<file path="config.mk">
export PLATFORM = asap7
export DESIGN_NAME = ccr_branch_unit
export DESIGN_NICKNAME = d
export VERILOG_FILES = /design/src/rtl/ccr_pkg.sv /design/src/rtl/ccr_flag_reg.sv /design/src/rtl/ccr_branch_unit.sv
export SDC_FILE = /design/constraint.sdc
export NUM_CORES = 1
export LEC_CHECK = 0
export BUFFER_PORTS_ARGS = -buffer_cell BUFx2_ASAP7_75t_R
export CELL_PAD_IN_SITES_DETAIL_PLACEMENT = 1
export CELL_PAD_IN_SITES_GLOBAL_PLACEMENT = 1
export CORE_MARGIN = 1
export CORE_UTILIZATION = 30
export CORNER = TC
export DETAILED_ROUTE_END_ITERATION = 10
export PLACE_DENSITY_LB_ADDON = 0.15
export SETUP_SLACK_MARGIN = 15.0
export SYNTH_ARGS = -nofsm -noshare
export SYNTH_HDL_FRONTEND = slang
export SYNTH_SLANG_ARGS = --single-unit
</file>
<file path="constraint.sdc">
# times in ps, capacitances in fF
create_clock -name Clock -period 275 [get_ports Clock]
set_clock_uncertainty 20 [all_clocks]
set_input_delay 13.75 -clock Clock [delete_from_list [all_inputs] [get_ports Clock]]
set_output_delay 13.75 -clock Clock [all_outputs]
set_load 0.5 [all_outputs]
</file>
<file path="src/rtl/ccr_pkg.sv">
// ccr_pkg
// Shared definitions for the condition-code register and branch resolver:
// branch opcodes, CCR bit positions, FSM state encoding and the small
// opcode-decode helpers used by the top module.
package ccr_pkg;

  // Branch opcodes, aligned with the ALU opcode space.
  localparam logic [31:0] OP_JMP = 32'd16;
  localparam logic [31:0] OP_JSR = 32'd17;
  localparam logic [31:0] OP_RTS = 32'd18;
  localparam logic [31:0] OP_BEQ = 32'd39;
  localparam logic [31:0] OP_BNE = 32'd40;
  localparam logic [31:0] OP_BLT = 32'd41;
  localparam logic [31:0] OP_BRA = 32'd64;
  localparam logic [31:0] OP_BSR = 32'd65;

  // CCR bit positions.
  localparam int CCR_C    = 0;
  localparam int CCR_V    = 1;
  localparam int CCR_Z    = 2;
  localparam int CCR_N    = 3;
  localparam int CCR_INR  = 4;
  localparam int CCR_IFNR = 5;
  localparam int CCR_NOP  = 6;
  localparam int CCR_TMO  = 7;

  typedef enum logic [1:0] {
    IDLE    = 2'd0,
    WAIT_CC = 2'd1,
    RESOLVE = 2'd2
  } state_e;

  function automatic logic is_uncond(input logic [31:0] op);
    return (op == OP_JMP) || (op == OP_JSR) || (op == OP_RTS) ||
           (op == OP_BRA) || (op == OP_BSR);
  endfunction

  function automatic logic is_cond(input logic [31:0] op);
    return (op == OP_BEQ) || (op == OP_BNE) || (op == OP_BLT);
  endfunction

  function automatic logic is_link(input logic [31:0] op);
    return (op == OP_JSR) || (op == OP_BSR);
  endfunction

  // Branch condition against a set of ALU flags; non-conditional ops
  // never reach this path.
  function automatic logic cond_met(input logic [31:0] op, input logic n,
                                    input logic z, input logic v);
    logic met;
    met = 1'b0;
    case (op)
      OP_BEQ:  met = z;
      OP_BNE:  met = ~z;
      OP_BLT:  met = n ^ v;
      default: met = 1'b0;
    endcase
    return met;
  endfunction

endpackage

</file>
<file path="src/rtl/ccr_flag_reg.sv">
// ccr_flag_reg
// The 8-bit condition-code register. ALU flags load on a non-NOP update
// strobe, the NOP bit tracks NOP_FLAG every cycle, IFNR and TMO are sticky
// until cleared, and a synchronous clear beats every other update.
// Ports:
//   Clock, Resetn      clock, async active-low reset
//   i_enable, i_nop    flag-update strobe and NOP qualifier
//   i_n/i_z/i_v/i_c/i_inr  incoming ALU flags
//   i_clear            synchronous clear of all eight bits
//   i_set_ifnr         set the sticky illegal-opcode bit
//   i_set_tmo          set the sticky timeout bit
//   o_ccr              current register value
module ccr_flag_reg
  import ccr_pkg::*;
(
  input  logic       Clock,
  input  logic       Resetn,
  input  logic       i_enable,
  input  logic       i_nop,
  input  logic       i_n,
  input  logic       i_z,
  input  logic       i_v,
  input  logic       i_c,
  input  logic       i_inr,
  input  logic       i_clear,
  input  logic       i_set_ifnr,
  input  logic       i_set_tmo,
  output logic [7:0] o_ccr
);

  logic [7:0] r_ccr;

  // NOTE: state registers use non-blocking assignments so every flop
  // samples the pre-edge values, independent of statement order.
  always_ff @(posedge Clock or negedge Resetn) begin
    if (!Resetn) begin
      r_ccr <= '0;
    end else if (i_clear) begin
      r_ccr <= '0;
    end else begin
      if (i_enable && !i_nop) begin
        r_ccr[CCR_C]   <= i_c;
        r_ccr[CCR_V]   <= i_v;
        r_ccr[CCR_Z]   <= i_z;
        r_ccr[CCR_N]   <= i_n;
        r_ccr[CCR_INR] <= i_inr;
      end
      r_ccr[CCR_NOP] <= i_nop;
      if (i_set_ifnr) r_ccr[CCR_IFNR] <= 1'b1;
      if (i_set_tmo)  r_ccr[CCR_TMO]  <= 1'b1;
    end
  end

  assign o_ccr = r_ccr;

endmodule

</file>
<file path="src/rtl/ccr_branch_unit.sv">
// ccr_branch_unit
// Condition-code register plus branch resolver. Accepts a branch request
// over Br_Valid/Br_Ready, waits for the next ALU flag strobe when the
// branch is conditional (bounded by TIMEOUT), and then emits a one-cycle
// registered resolve pulse carrying taken, next-PC and link information.
// Ports:
//   Clock, Resetn                 clock, async active-low reset
//   CCR_Enable, NOP_FLAG          ALU flag strobe and NOP qualifier
//   NEGATIVE/ZERO/OVERFLOW/CARRY/INR_FLAG  ALU flags
//   CCR_Clear                     synchronous CCR clear
//   Br_Valid, Br_Ready            request handshake
//   Br_Op, Br_Target, PC_Plus     request payload
//   Br_Done, Br_Taken, PC_Load    resolve pulse and decision
//   PC_Next                       resolved next PC
//   Link_Write, Link_Data         link-register write for JSR/BSR
//   CCR                           {24'b0, TMO, NOP, IFNR, INR, N, Z, V, C}
module ccr_branch_unit
  import ccr_pkg::*;
#(
  parameter int DATA_W  = 32,
  parameter int OP_W    = 32,
  parameter int TIMEOUT = 15
) (
  input  logic              Clock,
  input  logic              Resetn,
  input  logic              CCR_Enable,
  input  logic              NOP_FLAG,
  input  logic              NEGATIVE_FLAG,
  input  logic              ZERO_FLAG,
  input  logic              OVERFLOW_FLAG,
  input  logic              CARRY_FLAG,
  input  logic              INR_FLAG,
  input  logic              CCR_Clear,
  input  logic              Br_Valid,
  input  logic [OP_W-1:0]   Br_Op,
  input  logic [DATA_W-1:0] Br_Target,
  input  logic [DATA_W-1:0] PC_Plus,
  output logic              Br_Ready,
  output logic              Br_Done,
  output logic              Br_Taken,
  output logic              PC_Load,
  output logic [DATA_W-1:0] PC_Next,
  output logic              Link_Write,
  output logic [DATA_W-1:0] Link_Data,
  output logic [31:0]       CCR
);

  localparam int CNT_W = $clog2(TIMEOUT + 1);

  state_e              r_state;
  state_e              w_state_next;
  logic [CNT_W-1:0]    r_wait_cnt;
  logic [OP_W-1:0]     r_op;
  logic [DATA_W-1:0]   r_target;
  logic [DATA_W-1:0]   r_pc_plus;
  logic                r_taken;     // pending decision for the RESOLVE cycle
  logic                r_tmo;       // pending decision came from a timeout
  logic                r_ifnr;      // pending request had an unknown opcode
  logic                r_done;
  logic                r_br_taken;
  logic                r_pc_load;
  logic [DATA_W-1:0]   r_pc_next;
  logic                r_link_write;
  logic [DATA_W-1:0]   r_link_data;
  logic [7:0]          w_ccr;

  logic                w_accept;
  logic                w_strobe;
  logic                w_timeout;
  logic [31:0]         w_in_op;
  logic [31:0]         w_cur_op;

  assign w_in_op  = 32'(Br_Op);
  assign w_cur_op = 32'(r_op);
  assign w_strobe = CCR_Enable && !NOP_FLAG;
  assign w_accept = Br_Valid && Br_Ready;
  // A real flag strobe wins over a timeout landing in the same cycle.
  assign w_timeout = (r_state == WAIT_CC) && !w_strobe &&
                     (r_wait_cnt == CNT_W'(TIMEOUT - 1));

  // Ready also stays low during the resolve pulse so the registered
  // outputs are never overwritten while they are still being consumed.
  assign Br_Ready = (r_state == IDLE) && !r_done;

  always_ff @(posedge Clock or negedge Resetn) begin
    if (!Resetn) r_state <= IDLE;
    else         r_state <= w_state_next;
  end

  // NOTE: every signal assigned in a combinational block gets a default
  // first, so no path through the case can infer a latch.
  always_comb begin
    w_state_next = r_state;
    case (r_state)
      IDLE: begin
        if (w_accept) w_state_next = is_cond(w_in_op) ? WAIT_CC : RESOLVE;
      end
      WAIT_CC: begin
        if (w_strobe || w_timeout) w_state_next = RESOLVE;
      end
      RESOLVE: w_state_next = IDLE;
      default: w_state_next = IDLE;
    endcase
  end

  // Request capture, wait counter and pending decision.
  always_ff @(posedge Clock or negedge Resetn) begin
    if (!Resetn) begin
      r_op       <= '0;
      r_target   <= '0;
      r_pc_plus  <= '0;
      r_wait_cnt <= '0;
      r_taken    <= 1'b0;
      r_tmo      <= 1'b0;
      r_ifnr     <= 1'b0;
    end else if (r_state == IDLE) begin
      if (w_accept) begin
        r_op       <= Br_Op;
        r_target   <= Br_Target;
        r_pc_plus  <= PC_Plus;
        r_wait_cnt <= '0;
        r_taken    <= is_uncond(w_in_op);
        r_tmo      <= 1'b0;
        r_ifnr     <= !is_uncond(w_in_op) && !is_cond(w_in_op);
      end
    end else if (r_state == WAIT_CC) begin
      r_wait_cnt <= r_wait_cnt + 1'b1;
      if (w_strobe) begin
        // Evaluated on the incoming flags, not the CCR, so a simultaneous
        // CCR_Clear does not affect the decision.
        r_taken <= cond_met(w_cur_op, NEGATIVE_FLAG, ZERO_FLAG, OVERFLOW_FLAG);
      end else if (w_timeout) begin
        r_taken <= 1'b0;
        r_tmo   <= 1'b1;
      end
    end
  end

  // Registered resolve outputs; the pulse fields drop the cycle after.
  always_ff @(posedge Clock or negedge Resetn) begin
    if (!Resetn) begin
      r_done       <= 1'b0;
      r_br_taken   <= 1'b0;
      r_pc_load    <= 1'b0;
      r_pc_next    <= '0;
      r_link_write <= 1'b0;
      r_link_data  <= '0;
    end else if (r_state == RESOLVE) begin
      r_done       <= 1'b1;
      r_br_taken   <= r_taken;
      r_pc_load    <= r_taken;
      r_pc_next    <= r_taken ? r_target : r_pc_plus;
      r_link_write <= is_link(w_cur_op);
      r_link_data  <= r_pc_plus;
    end else begin
      r_done       <= 1'b0;
      r_br_taken   <= 1'b0;
      r_pc_load    <= 1'b0;
      r_link_write <= 1'b0;
    end
  end

  ccr_flag_reg u_flag_reg (
    .Clock      (Clock),
    .Resetn     (Resetn),
    .i_enable   (CCR_Enable),
    .i_nop      (NOP_FLAG),
    .i_n        (NEGATIVE_FLAG),
    .i_z        (ZERO_FLAG),
    .i_v        (OVERFLOW_FLAG),
    .i_c        (CARRY_FLAG),
    .i_inr      (INR_FLAG),
    .i_clear    (CCR_Clear),
    // Sticky bits land on the same edge as the resolve pulse.
    .i_set_ifnr ((r_state == RESOLVE) && r_ifnr),
    .i_set_tmo  ((r_state == RESOLVE) && r_tmo),
    .o_ccr      (w_ccr)
  );

  assign Br_Done    = r_done;
  assign Br_Taken   = r_br_taken;
  assign PC_Load    = r_pc_load;
  assign PC_Next    = r_pc_next;
  assign Link_Write = r_link_write;
  assign Link_Data  = r_link_data;
  assign CCR        = {24'd0, w_ccr};

endmodule
</file>
Word level (Yosys, flattened, before mapping):

Cells that the tools add are included.

* input bits: 107
* word-level logic and storage cells: 98
* register bits after elaboration: 180

* reductions and logical operators: 33
* bitwise gates (word level): 2
* equal/unequal tests: 19
* $add $sub $neg: 1
* multiplexer cells: 26

Operators with widths (number)
* $eq A32 B6 Y1 const B: 6
* $eq A32 B5 Y1 const B: 4
* $eq A32 B7 Y1 const B: 3
* $mux W32: 1
* $mux W1: 15
* $mux W4: 3
* $reduce_bool A2 Y1: 5
* $logic_and A1 B1 Y1: 8
* $logic_or A1 B1 Y1: 8
* $mux W8: 1
* $mux W2: 3
* $reduce_and A2 Y1: 3
* $logic_not A1 Y1: 5
* $mux W5: 1
* $add A4 B1 Y4 const B: 1
* $eq A4 B4 Y1 const B: 1
* $ne A2 B2 Y1 const B: 2
* $pmux W2 S2: 1
* $reduce_and A4 Y1: 1
* $pmux W1 S3: 1
* $reduce_and A3 Y1: 1
* $reduce_bool A3 Y1: 1
* $eq A2 B1 Y1 const B: 1
* $eq A2 B2 Y1 const B: 1
* other kinds (4): 4

Logic depth before layout (Yosys ltp):

Gate-level depths: netlist of the first run.

* word-level depth: 9
* mapped depth: 7

Modules after synthesis:

From an unflattened synthesis of the first run, not the netlist that was laid out.

* cells, all modules: 822
* area, all modules: 121.204 um2

Modules (own cells, without submodules)
* ccr_branch_unit: times used 1, seq. area each 65.202 um2, area an instance 115.474 um2, cells an instance 783
* ccr_flag_reg: times used 1, seq. area each 3.033 um2, area an instance 5.730 um2, cells an instance 39

Least setup slack after synthesis of the first run:

Ideal clock, no wire load.

* kind: reg-to-reg
* start point: reg r_state[1]
* end point: reg r_link_data[10] (netlist: Link_Data[10])
* period minus slack after synthesis: 280.5 ps
* cell stages (with the launch flop): 8
* path buffers: 2
* arrival time: 241.7 ps
* library setup time: 18.8 ps
* path slack: -5.5 ps
* cell sequence: DFFASRHQNx1 -> INVx1 -> NAND2x2 -> INVx2 -> BUFx6f -> BUFx4f -> NAND2x1 -> OA21x2

* longest elaborated chain between the ends: 1

RTL lines
* start, declared: line ccr_branch_unit.sv:50 `state_e r_state;`
* start signal, assigned: line ccr_branch_unit.sv:87 `else r_state <= w_state_next;`
* $eq A2 B2 Y1: line ccr_branch_unit.sv:148 `end else if (r_state == RESOLVE) begin`
* end signal, assigned: line ccr_branch_unit.sv:154 `r_link_data <= r_pc_plus;`
* end, declared: line ccr_branch_unit.sv:64 `logic [DATA_W-1:0] r_link_data;`

No other way between the ends.
A chain may end at the register's enable or synchronous reset.

Worst setup path after layout of the first run:

* start point: reg r_op[25]
* end point: reg r_taken

* longest elaborated chain between the ends: 5
* elaborated cells between the ends (all ways): 7
* those cells by class: 3 x eq/ne; 4 x mux

RTL lines
* start, declared: line ccr_branch_unit.sv:53 `logic [OP_W-1:0] r_op;`
* start signal, assigned: line ccr_branch_unit.sv:118 `r_op <= Br_Op;`
* $eq A32 B6 Y1: line ccr_pkg.sv:52 `case (op)`
* $pmux W1 S3 (*): line ccr_pkg.sv:52
* $mux W1 (*): line ccr_branch_unit.sv:128 `if (w_strobe) begin`
* $mux W1 (*): line ccr_branch_unit.sv:126 `end else if (r_state == WAIT_CC) begin`
* $mux W1 (*): line ccr_branch_unit.sv:116 `end else if (r_state == IDLE) begin`
* end signal, assigned: line ccr_branch_unit.sv:122 `r_taken <= is_uncond(w_in_op);`
* end signal, assigned: line ccr_branch_unit.sv:131 `r_taken <= cond_met(w_cur_op, NEGATIVE_FLAG, ZERO_FLAG, OVERFLOW_FLAG);`
* end, declared: line ccr_branch_unit.sv:56 `logic r_taken;`

Every way passes the cells marked *; elsewhere a longest branch is shown, timed or not. The select of a mux whose other input is x is not followed.

==> results of run 1 <==
[worst min-delay path by stage]
stage,to,slack [ps],cells past startpoint
global route,r_pc_plus[26],1,7
finish,Link_Data[20],6,6
CTS,r_op[20],-46,4
floorplan,Br_Done,-27,0
global placement,Link_Data[20],4,1
detailed placement,Link_Data[20],4,1
[cells in the mapped netlist, drive strengths merged, types with 3 or more instances]
cell / number / share of area (%)
DFFASRHQN: 180 / 56
AO21: 136 / 9.8
INV: 122 / 4.4
NAND2: 72 / 5.3
BUF: 69 / 4.5
NOR2: 69 / 5.0
OA211: 42 / 4.1
OA21: 42 / 3.5
AND2: 37 / 2.7
AND4: 10 / 0.84
OR4: 5 / 0.42
AND3: 4 / 0.30
AND5: 4 / 0.53
OAI22: 3 / 0.36
OR3: 3 / 0.22
[sequential cells by signal, summed over array words and instances, names as in the netlist, 2 cells and up]
| name | flops |
|---|---|
| u_flag_reg.o_ccr | 8 |
| Link_Data | 32 |
| r_target | 32 |
| r_op | 32 |
| r_pc_plus | 32 |
| r_wait_cnt | 4 |
| r_state | 2 |
| PC_Next | 32 |
[metrics by stage]
| stage | cells | hold slack (ps) |
|---|---|---|
| global route | 1906 | 1.000 |
| finish | 1906 | 5.994 |
| CTS | 1664 | -46.20 |
| detailed placement | 1337 | 4.004 |
| global placement | 1337 | 3.705 |
| floorplan | 1015 | -27.41 |
[per-layer routing]
layer / global-route usage, % / vias to the layer above
M7: 0 / -
M6: 0 / 0
M5: 2.580 / 0
M4: 2.522 / 137
M3: 17.52 / 549
M2: 17.85 / 6189
M1: - / 4255
[what timing repair did]
item                                    4_1_cts  5_1_grt
setup buffers                                14       14
hold endpoints to repair                    289       85
hold buffers                                280      213
gates resized for setup                      21       92
cloned                                        2       15
pin swaps                                     8       49
endpoints found under the setup margin       76      107
[layout make-up]
| cell class | instances | area, µm² | share of cell area (%) |
|---|---|---|---|
| tie cells | 204 | 8.923 | 4.466 |
| repair buffers | 779 | 64.46 | 32.26 |
| clock inverters | 11 | 1.123 | 0.5619 |
| repair inverters | 2 | 0.1458 | 0.07297 |
| well taps | 148 | 4.316 | 2.160 |
| flip-flops and latches | 180 | 68.23 | 34.15 |
| clock buffers | 20 | 3.849 | 1.926 |
| inverters | 122 | 5.453 | 2.729 |
| multi-input cells | 440 | 43.30 | 21.67 |
[kinds of logic (layout without fill, tap and decap cells)]
| logic type | after synthesis | in the layout | synth area share [%] |
|---|---|---|---|
| buffers and inverters | 191 | 934 | 8.896 |
| DFF | 180 | 180 | 56.49 |
| xor gates and xnor gates | 2 | 2 | 0.2655 |
| other | 2 | 204 | 0.07242 |
| AOI/OAI and AO/OA | 230 | 230 | 18.62 |
| and+or+nand+nor | 208 | 208 | 15.65 |
[worst register-to-register path: stages, from the launching register on]
cell and delay (ps):
DFFASRHQNx1 62, AND4x1 33, AND5x1 45, AND5x2 36, AND4x1 31, OA31x2 27
[report_power, final]
part,switching (mW),total (mW),internal (mW)
Sequential,0.168,1.27,1.10
Combinational,0.614,1.40,0.788
Clock,0.301,0.607,0.306
==> metrics.txt, run 1 <==
Worst-path clk slew=18 ps; share of cells above drive strength 1=55.12%; Die X=22.07 µm; unrepaired setup endpoints after global routing=yes; Slew Viols, Final=0; Remaining DRCs=0; nets=1853; height of the die=22.07 µm; DR vias=11.13k; final setup vio count=1; Final Hold Fails=0; Peak supply drop=5.043 mV; maximum clock frequency=3628 MHz; Synth Flop Type=DFFASRHQNx1; synthesis-to-finish area growth=65.41%; worst-path maximum fanout=2; RePlAce Congestion=0.5372; RR Startpoint=r_op[25]; CP Depth=5; Clock Latency Late Sink=90 ps; total wire length=3.885 mm; CTS max path bufs=2; GRT Util Overall=8.284%; yosys warns=1; Reg2Reg Depth=5; CP Capture Type=flip-flop; Worst R2R Setup Slack=-0.6 ps; drt initial violations=161; Core Rows=74; Final Cell Area=199.8 µm²; CTS tree=built; Post-Syn Instances=813; ordered cell list for the critical path=AND4x1, AND5x1, AND5x2, AND4x1, OA31x2; Die ar.=486.9 µm²; most used cell, CP=AND4x1; TritonCTS Buffers=17; sequential cell area fraction in the yosys report=56.49%; first-pass GRT wire length=5.087 mm; commonest non-fill, non-tap cell in the layout=BUFx2; CTS HTree Levels=4; M2 WL=1.452 mm; Mapped Avg Cell Area=0.1486 µm²; Least-Margin Pin Slew=162.4 ps; mapped cell area=120.8 µm²; delay-heaviest family, CP=simple AND/OR/NAND/NOR gates; DP HPWL=2.195 mm; PortBufs=183; grt total ovfl=0; Via density=5.839; Hold WC Path Type=in2async; Setup TNS Final=-0.5987 ps; Clock Root Buffer=BUFx4; RR Endpoint=r_taken; Max-Cap Viols=0; Sink Count=180; diode count=0; Slew HR=49.26%; largest net degree at the start of global routing=44; Top Layer Used=M5; #FFs+latches synth=180; Leakage=151.9 nW; routed len/inst=2.038 µm; Final Power=3.277 mW; CP peak stage delay=62 ps; Tmin final=275.6 ps; routed wl M4=283 µm; Antenna Nets Post-Route=0; DR pass1 iterations=4; Placement Cell Area=148.8 µm²; run status=complete, but fails checks; Async SR Flop Fraction=100.0%; Power Dens Cells=16400 nW/µm²; most frequent cells in the layout=BUFx2, DFFASRHQNx1, TIEHIx1; I/O Pins=208; Worst Setup EP=r_taken; Initial Utilization=30.18%; critical path required time=324 ps; Final Util=49.92%; failing checks=negative setup slack; CP Launch Type=flip-flop; final worst setup slack=-0.5987 ps; detailed-routed wire length on M3=2.024 mm; CP max-delay cell=DFFASRHQNx1; # fillers=2877; CP bufs+invs=0; number of global-route vias before repair=9801; final period utilization=100.2%; synth unique cells=33; Crit Path Class=reg2reg; CORE AREA=400.3 µm²; worst slack at placement=1.422 ps; Arr. time, crit path=324 ps; worst setup path startpoint=r_op[25]
Note: power is estimated with default switching activity, not from simulation.
==> inputs of run 2 (changes only) <==
--- a/config.mk
+++ b/config.mk
@@ -13,4 +13,5 @@
 export CORNER = TC
 export DETAILED_ROUTE_END_ITERATION = 10
+export GPL_TIMING_DRIVEN = 0
 export PLACE_DENSITY_LB_ADDON = 0.15
 export SETUP_SLACK_MARGIN = 15.0
--- a/constraint.sdc
+++ b/constraint.sdc
@@ -4,3 +4,3 @@
 set_input_delay 13.75 -clock Clock [delete_from_list [all_inputs] [get_ports Clock]]
 set_output_delay 13.75 -clock Clock [all_outputs]
-set_load 0.5 [all_outputs]
+set_load 1 [all_outputs]
==> run 2 against run 1 <==
  * The run still ends with negative setup slack unresolved
  * Final area is 0.60% lower
  * Sequential share of layout area grew 0.21 points
  * Flip-flop and latch count unchanged
  * Routed wire length grew 5.5%
  * Largest power group unchanged
  * Cell count shrank 0.21%
==> metrics.txt, run 2 (same netlist as run 1, synthesis figures left out) <==
CTS max path bufs=2 (unchanged); first-pass GRT wire length=5.295 mm (+4.1%); most frequent cells in the layout=BUFx2, DFFASRHQNx1, TIEHIx1; CORE AREA=400.3 µm² (unchanged); Power Dens Cells=16720 nW/µm² (+1.9%); Initial Utilization=30.18% (unchanged); Remaining DRCs=0 (unchanged); Slew Viols, Final=0 (unchanged); Max-Cap Viols=0 (unchanged); DR vias=11.12k (-0.063%); final worst setup slack=-6.705 ps (-6.106 ps); I/O Pins=208 (unchanged); Via density=5.848 (+0.15%); Sink Count=180 (unchanged); height of the die=22.07 µm (unchanged); worst setup path startpoint=r_op[27]; final period utilization=102.4% (+2.2 points); critical path required time=324 ps (about the same); Core Rows=74 (unchanged); Reg2Reg Depth=5 (unchanged); Slew HR=25.93% (-23 points); Int Pwr=2.185 mW (-0.42%); final setup vio count=3 (+2); Crit Path Class=reg2reg; worst-path maximum fanout=2 (unchanged); RePlAce Congestion=0.5384 (+0.22%); RR Startpoint=r_op[27]; Worst-path clk slew=19 ps (about the same); routed len/inst=2.154 µm (+5.7%); Setup TNS Final=-7.775 ps (-7.176 ps); total wire length=4.097 mm (+5.5%); number of global-route vias before repair=9873 (+0.73%); hold path start=Br_Valid; synthesis-to-finish area growth=64.42%; Final Power=3.320 mW (+1.3%); Hold WC Path Type=in2reg; Worst Hold Depth=7; Antenna Nets Post-Route=0 (unchanged); grt total ovfl=0 (unchanged); Least-Margin Pin Slew=237.0 ps (+74.65 ps); GRT Util Overall=8.762% (+0.48 points); Seq pwr share=38.3% (-0.4 points); largest net degree at the start of global routing=67 (+52%); DR pass1 iterations=4 (unchanged); Clock Latency Late Sink=89 ps (-2 ps); commonest non-fill, non-tap cell in the layout=BUFx2; Arr. time, crit path=330 ps (+6 ps); Final Hold Fails=0 (unchanged); TritonCTS Buffers=17 (unchanged); share of cells above drive strength 1=54.85% (-0.27 points); Clock Root Buffer=BUFx4; unrepaired setup endpoints after global routing=yes; Leakage=150.2 nW (-1.1%); DP HPWL=2.344 mm (+6.8%); diode count=0 (unchanged); Clock power frac=20.1% (+1.6 points); failing checks=negative setup slack; run status=complete, but fails checks; Peak supply drop=4.814 mV (-4.5%); Die ar.=486.9 µm² (unchanged); CP Capture Type=flip-flop; Comb pwr share=41.6% (-1.2 points); Die X=22.07 µm (unchanged); CTS HTree Levels=4 (unchanged); PortBufs=182 (-0.55%); CTS tree=built; sw frac=34.18% (+1.1 points); Net Switching=1.135 mW (+4.8%); maximum clock frequency=3550 MHz (-2.2%); drt initial violations=180 (+12%); Tmin final=281.7 ps (+6.106 ps); nets=1848 (-0.27%); CP Launch Type=flip-flop
==> run 2: per-layer routing <==
metal	vias up	global-route usage, %	routed length [µm]
M5	2	2.538	125
M3	580	18.43	2152
M1	4246	-	-
M2	6156	19.29	1526
M7	-	0	0
M6	0	0	0
M4	139	2.530	293
==> run 2: critical path, stage by stage (launching register included) <==
cell,delay [ps]
DFFASRHQNx1,66
AND4x1,40
AND5x1,41
AND5x2,36
AND4x1,32
OA31x2,27
==> run 2: metrics by stage <==
stage / instance area, µm² / util, % / instances / hold slack, ps / setup slack, ps
final: 198.6 / 49.62 / 1902 / 6.278 / -6.705
after global routing: 198.6 / 49.62 / 1902 / 2.128 / -10.12
after CTS: 177.5 / 44.35 / 1667 / -44.50 / -5.247
after detailed placement: 148.6 / 37.12 / 1347 / 14.10 / -33.90
after global placement: 147.7 / 36.89 / 1345 / 13.46 / -114.3
after floorplan: 130.1 / - / 1015 / -27.41 / 7.878
==> run 2: worst paths after layout <==
check	endpoint	slack (ps)
min in group asynchronous	PC_Next[24]	13
worst max register to register	r_taken	-7
max in group asynchronous	r_target[0]	114
worst min register to register	r_ifnr	42
worst max-delay path	r_taken	-7
worst min-delay path	r_target[2]	6
==> run 2: power by group through the flow <==
stage          registers, mW  clock network (mW)  logic (mW)
2_1_floorplan           1.25                   0       0.790
3_3_place_gp            1.28                   0        1.11
3_5_place_dp            1.28                   0        1.12
4_1_cts                 1.27               0.673        1.24
5_1_grt                 1.29               0.696        1.46
6_report                1.27               0.667        1.38
==> run 2: area by class of cell <==
type	count	area (µm²)
Multi-Input combinational cell	440	43.54
Tie cell	204	8.923
Inverter	122	5.395
Clock inverter	10	1.239
Buffer	67	8.442
Tap cell	148	4.316
Clock buffer	22	4.330
Sequential cell	180	68.23
Fill cell	2869	201.7
Timing Repair Buffer	709	54.19
==> run 2: repair_timing <==
action	in CTS	in global routing
cloned	0	6
setup buffers	8	19
setup endpoints to repair	166	137
hold buffers	280	212
endpoints found under the hold margin	292	84
pin swaps	8	6
==> inputs of run 3 (changes only) <==
- ABC_AREA: unset -> 1
==> run 3 against run 2 <==
  * The run still ends with negative setup slack unresolved
  * Clock power is 6.7% lower
  * Flip-flop and latch count stayed put
  * First-iteration DRC count is 23% higher
==> metrics.txt, run 3 <==
RePlAce Congestion=0.5580 (+3.6%); routed wl M4=303 µm (+3.4%); Final Util=52.02% (+2.4 points); Net Switching=1.491 mW (+31%); Core Rows=74 (unchanged); Die ar.=492.5 µm² (+1.1%); Clock Root Buffer=BUFx4; routed len/inst=2.160 µm (+0.26%); failing checks=negative setup slack; synth unique cells=29 (-12%); Antenna Nets Post-Route=0 (unchanged); CTS tree=built; height of the die=22.19 µm (+0.57%); commonest non-fill, non-tap cell in the layout=BUFx2; Clock power frac=14.5% (-5.6 points); Clock Latency Late Sink=88 ps (about the same); PortBufs=183 (+0.55%); M2 WL=1.570 mm (+2.9%); unrepaired setup endpoints after global routing=yes; share of cells above drive strength 1=52.17% (-2.7 points); #FFs+latches synth=180 (unchanged); Comb pwr share=51.9% (+10 points); Die X=22.19 µm (+0.57%); CP Capture Type=flip-flop; Max-Cap Viols=0 (unchanged); grt total ovfl=0 (unchanged); Crit Path Class=reg2reg; final period utilization=102.6% (+0.18 points); critical path required time=322 ps (-2 ps); worst slack at placement=-51.84 ps (-17.94 ps); Mapped Avg Cell Area=0.1460 µm² (-1.8%); non-filler cells, final=1967 (+3.4%); top cells by area, synth=DFFASRHQNx1, AO21x1, NOR2x1; final setup vio count=63 (+60); # fillers=2917 (+1.7%); drt initial violations=222 (+23%); Final Cell Area=209.4 µm² (+5.4%); number of global-route vias before repair=10.45k (+5.9%); mapped cell area=122.3 µm² (+1.3%); GRT Util Overall=9.541% (+0.78 points); Worst-path clk slew=17 ps (-2 ps); cell with the most instances after synthesis=DFFASRHQNx1; final worst setup slack=-7.194 ps (-0.4890 ps); Reg2Reg Depth=8 (+3); WHS=7.893 ps (+1.615 ps); Seq pwr share=33.6% (-4.7 points); Least-Margin Pin Slew=117.7 ps (-119.3 ps); Int Pwr=2.808 mW (+28%); CORE AREA=402.4 µm² (+0.54%); Yosys top cell by area=DFFASRHQNx1; Slew HR=63.20% (+37 points); Placement Cell Area=150.6 µm² (+1.3%); Synth Flop Type=DFFASRHQNx1; CTS max path bufs=2 (unchanged); detailed-routed wire length on M3=2.239 mm (+4.0%); Worst Hold Depth=7 (unchanged); sequential cell area fraction in the yosys report=55.78% (-0.71 points); Final Hold Fails=0 (unchanged); Slew Viols, Final=0 (unchanged); Power Dens Cells=20530 nW/µm² (+23%); CTS HTree Levels=4 (unchanged); yosys warns=1 (unchanged); Via density=5.849 (about the same); CP Launch Type=flip-flop; DR vias=11.50k (+3.4%); maximum clock frequency=3544 MHz (-0.17%); Post-Syn Instances=838 (+3.1%); DP HPWL=2.416 mm (+3.1%); I/O Pins=208 (unchanged); largest net degree at the start of global routing=65 (-3.0%); DR pass1 iterations=3 (-1); Remaining DRCs=0 (unchanged); Async SR Flop Fraction=100.0% (unchanged); Leakage=169.9 nW (+13%); total wire length=4.248 mm (+3.7%); sw frac=34.68% (+0.50 points); Tmin final=282.2 ps (+0.4890 ps); Post-synth top cells=DFFASRHQNx1, AO21x1, INVx1; first-pass GRT wire length=5.725 mm (+8.1%); synthesis-to-finish area growth=71.14%; most frequent cells in the layout=BUFx2, DFFASRHQNx1, TIEHIx1; top-area cell type share of the netlist area=55.78% (-0.71 points); Peak supply drop=5.430 mV (+13%); worst-path maximum fanout=6 (+4); diode count=0 (unchanged); Hold WC Path Type=in2reg; run status=complete, but fails checks; TritonCTS Buffers=17 (unchanged); nets=1913 (+3.5%); Arr. time, crit path=329 ps (about the same); Initial Utilization=30.40% (+0.22 points); Inst Count DP=1373 (+1.9%); Sink Count=180 (unchanged)
[run 3: changes by cell type after synthesis, sizes merged, moves of 5 or more]
cell	before	now
AND3	4	56
OA211	42	0
NOR2	69	103
AO21	136	166
AND2	37	8
NAND2	72	55
AO22	0	8
OA21	42	35
OAI21	1	6
[run 3: what timing repair did]
item | CTS | global route
cloned | 22 | 1
hold endpoints to repair | 253 | 82
pin swaps | 27 | 29
endpoints found under the setup margin | 170 | 169
setup buffers | 35 | 4
hold buffers | 293 | 209
[run 3: metal layers]
metal	up-vias	share of wire (%)	track usage, %
M3	572	53	20.37
M6	0	0	0
M1	4377	-	-
M4	133	7.1	2.722
M2	6422	37	20.74
M7	-	0	0
M5	0	3.2	2.646
[run 3: per-stage QoR]
step	setup TNS [ps]	power (mW)
after floorplan	-513.4	2.655
after global placement	-22390	3.055
after detailed placement	-5632	3.067
after CTS	-284.8	4.194
after global routing	-1048	4.459
final	-196.3	4.299
[run 3: worst max-delay path: stages, from the launching register on]
cell and delay (ps):
DFFASRHQNx1 69, NAND2x2 25, NOR2x2 20, NAND2x2 26, INVx5 20, BUFx12f 25, BUFx12f 21, NOR2x2 10
AO21x1 18
[run 3: layout make-up]
| cell class | count | area (µm²) | area share [%] |
|---|---|---|---|
| multi-input combinational | 466 | 46.00 | 21.97 |
| tie | 204 | 8.923 | 4.262 |
| timing repair buffer | 747 | 61.40 | 29.33 |
| tap | 148 | 4.316 | 2.061 |
| inverter | 124 | 5.642 | 2.695 |
| clock buffer | 25 | 4.418 | 2.110 |
| clock inverter | 7 | 0.5395 | 0.2577 |
| sequential | 180 | 68.23 | 32.59 |
| buffer | 65 | 9.798 | 4.680 |
| timing repair inverter | 1 | 0.08748 | 0.04179 |
[run 3: cells by family after synthesis]
group           share of synthesized area (%)
xor+xnor                               0.6555
simple gates                            17.66
flops                                   55.78
compound gates                          16.79
other cells                           0.07151
buf+inv                                 9.035
[run 3: worst paths after layout]
kind                             from             to  slack (ps)
hold reg to reg                 r_tmo          r_tmo          36
setup / recovery           r_state[0]       r_op[26]          -7
min in group asynchronous      Resetn  Link_Data[21]          21
max in group asynchronous      Resetn       r_op[22]         156
setup reg to reg           r_state[0]       r_op[26]          -7
hold / removal             PC_Plus[8]   r_pc_plus[8]           8
[run 3: power groups by stage]
stage	Sequential, mW	Clock [mW]	Combinational [mW]
final	1.44	0.622	2.23
after CTS	1.43	0.634	2.13
after global routing	1.46	0.653	2.34
after floorplan	1.42	0	1.24
after global placement	1.44	0	1.62
after detailed placement	1.44	0	1.63
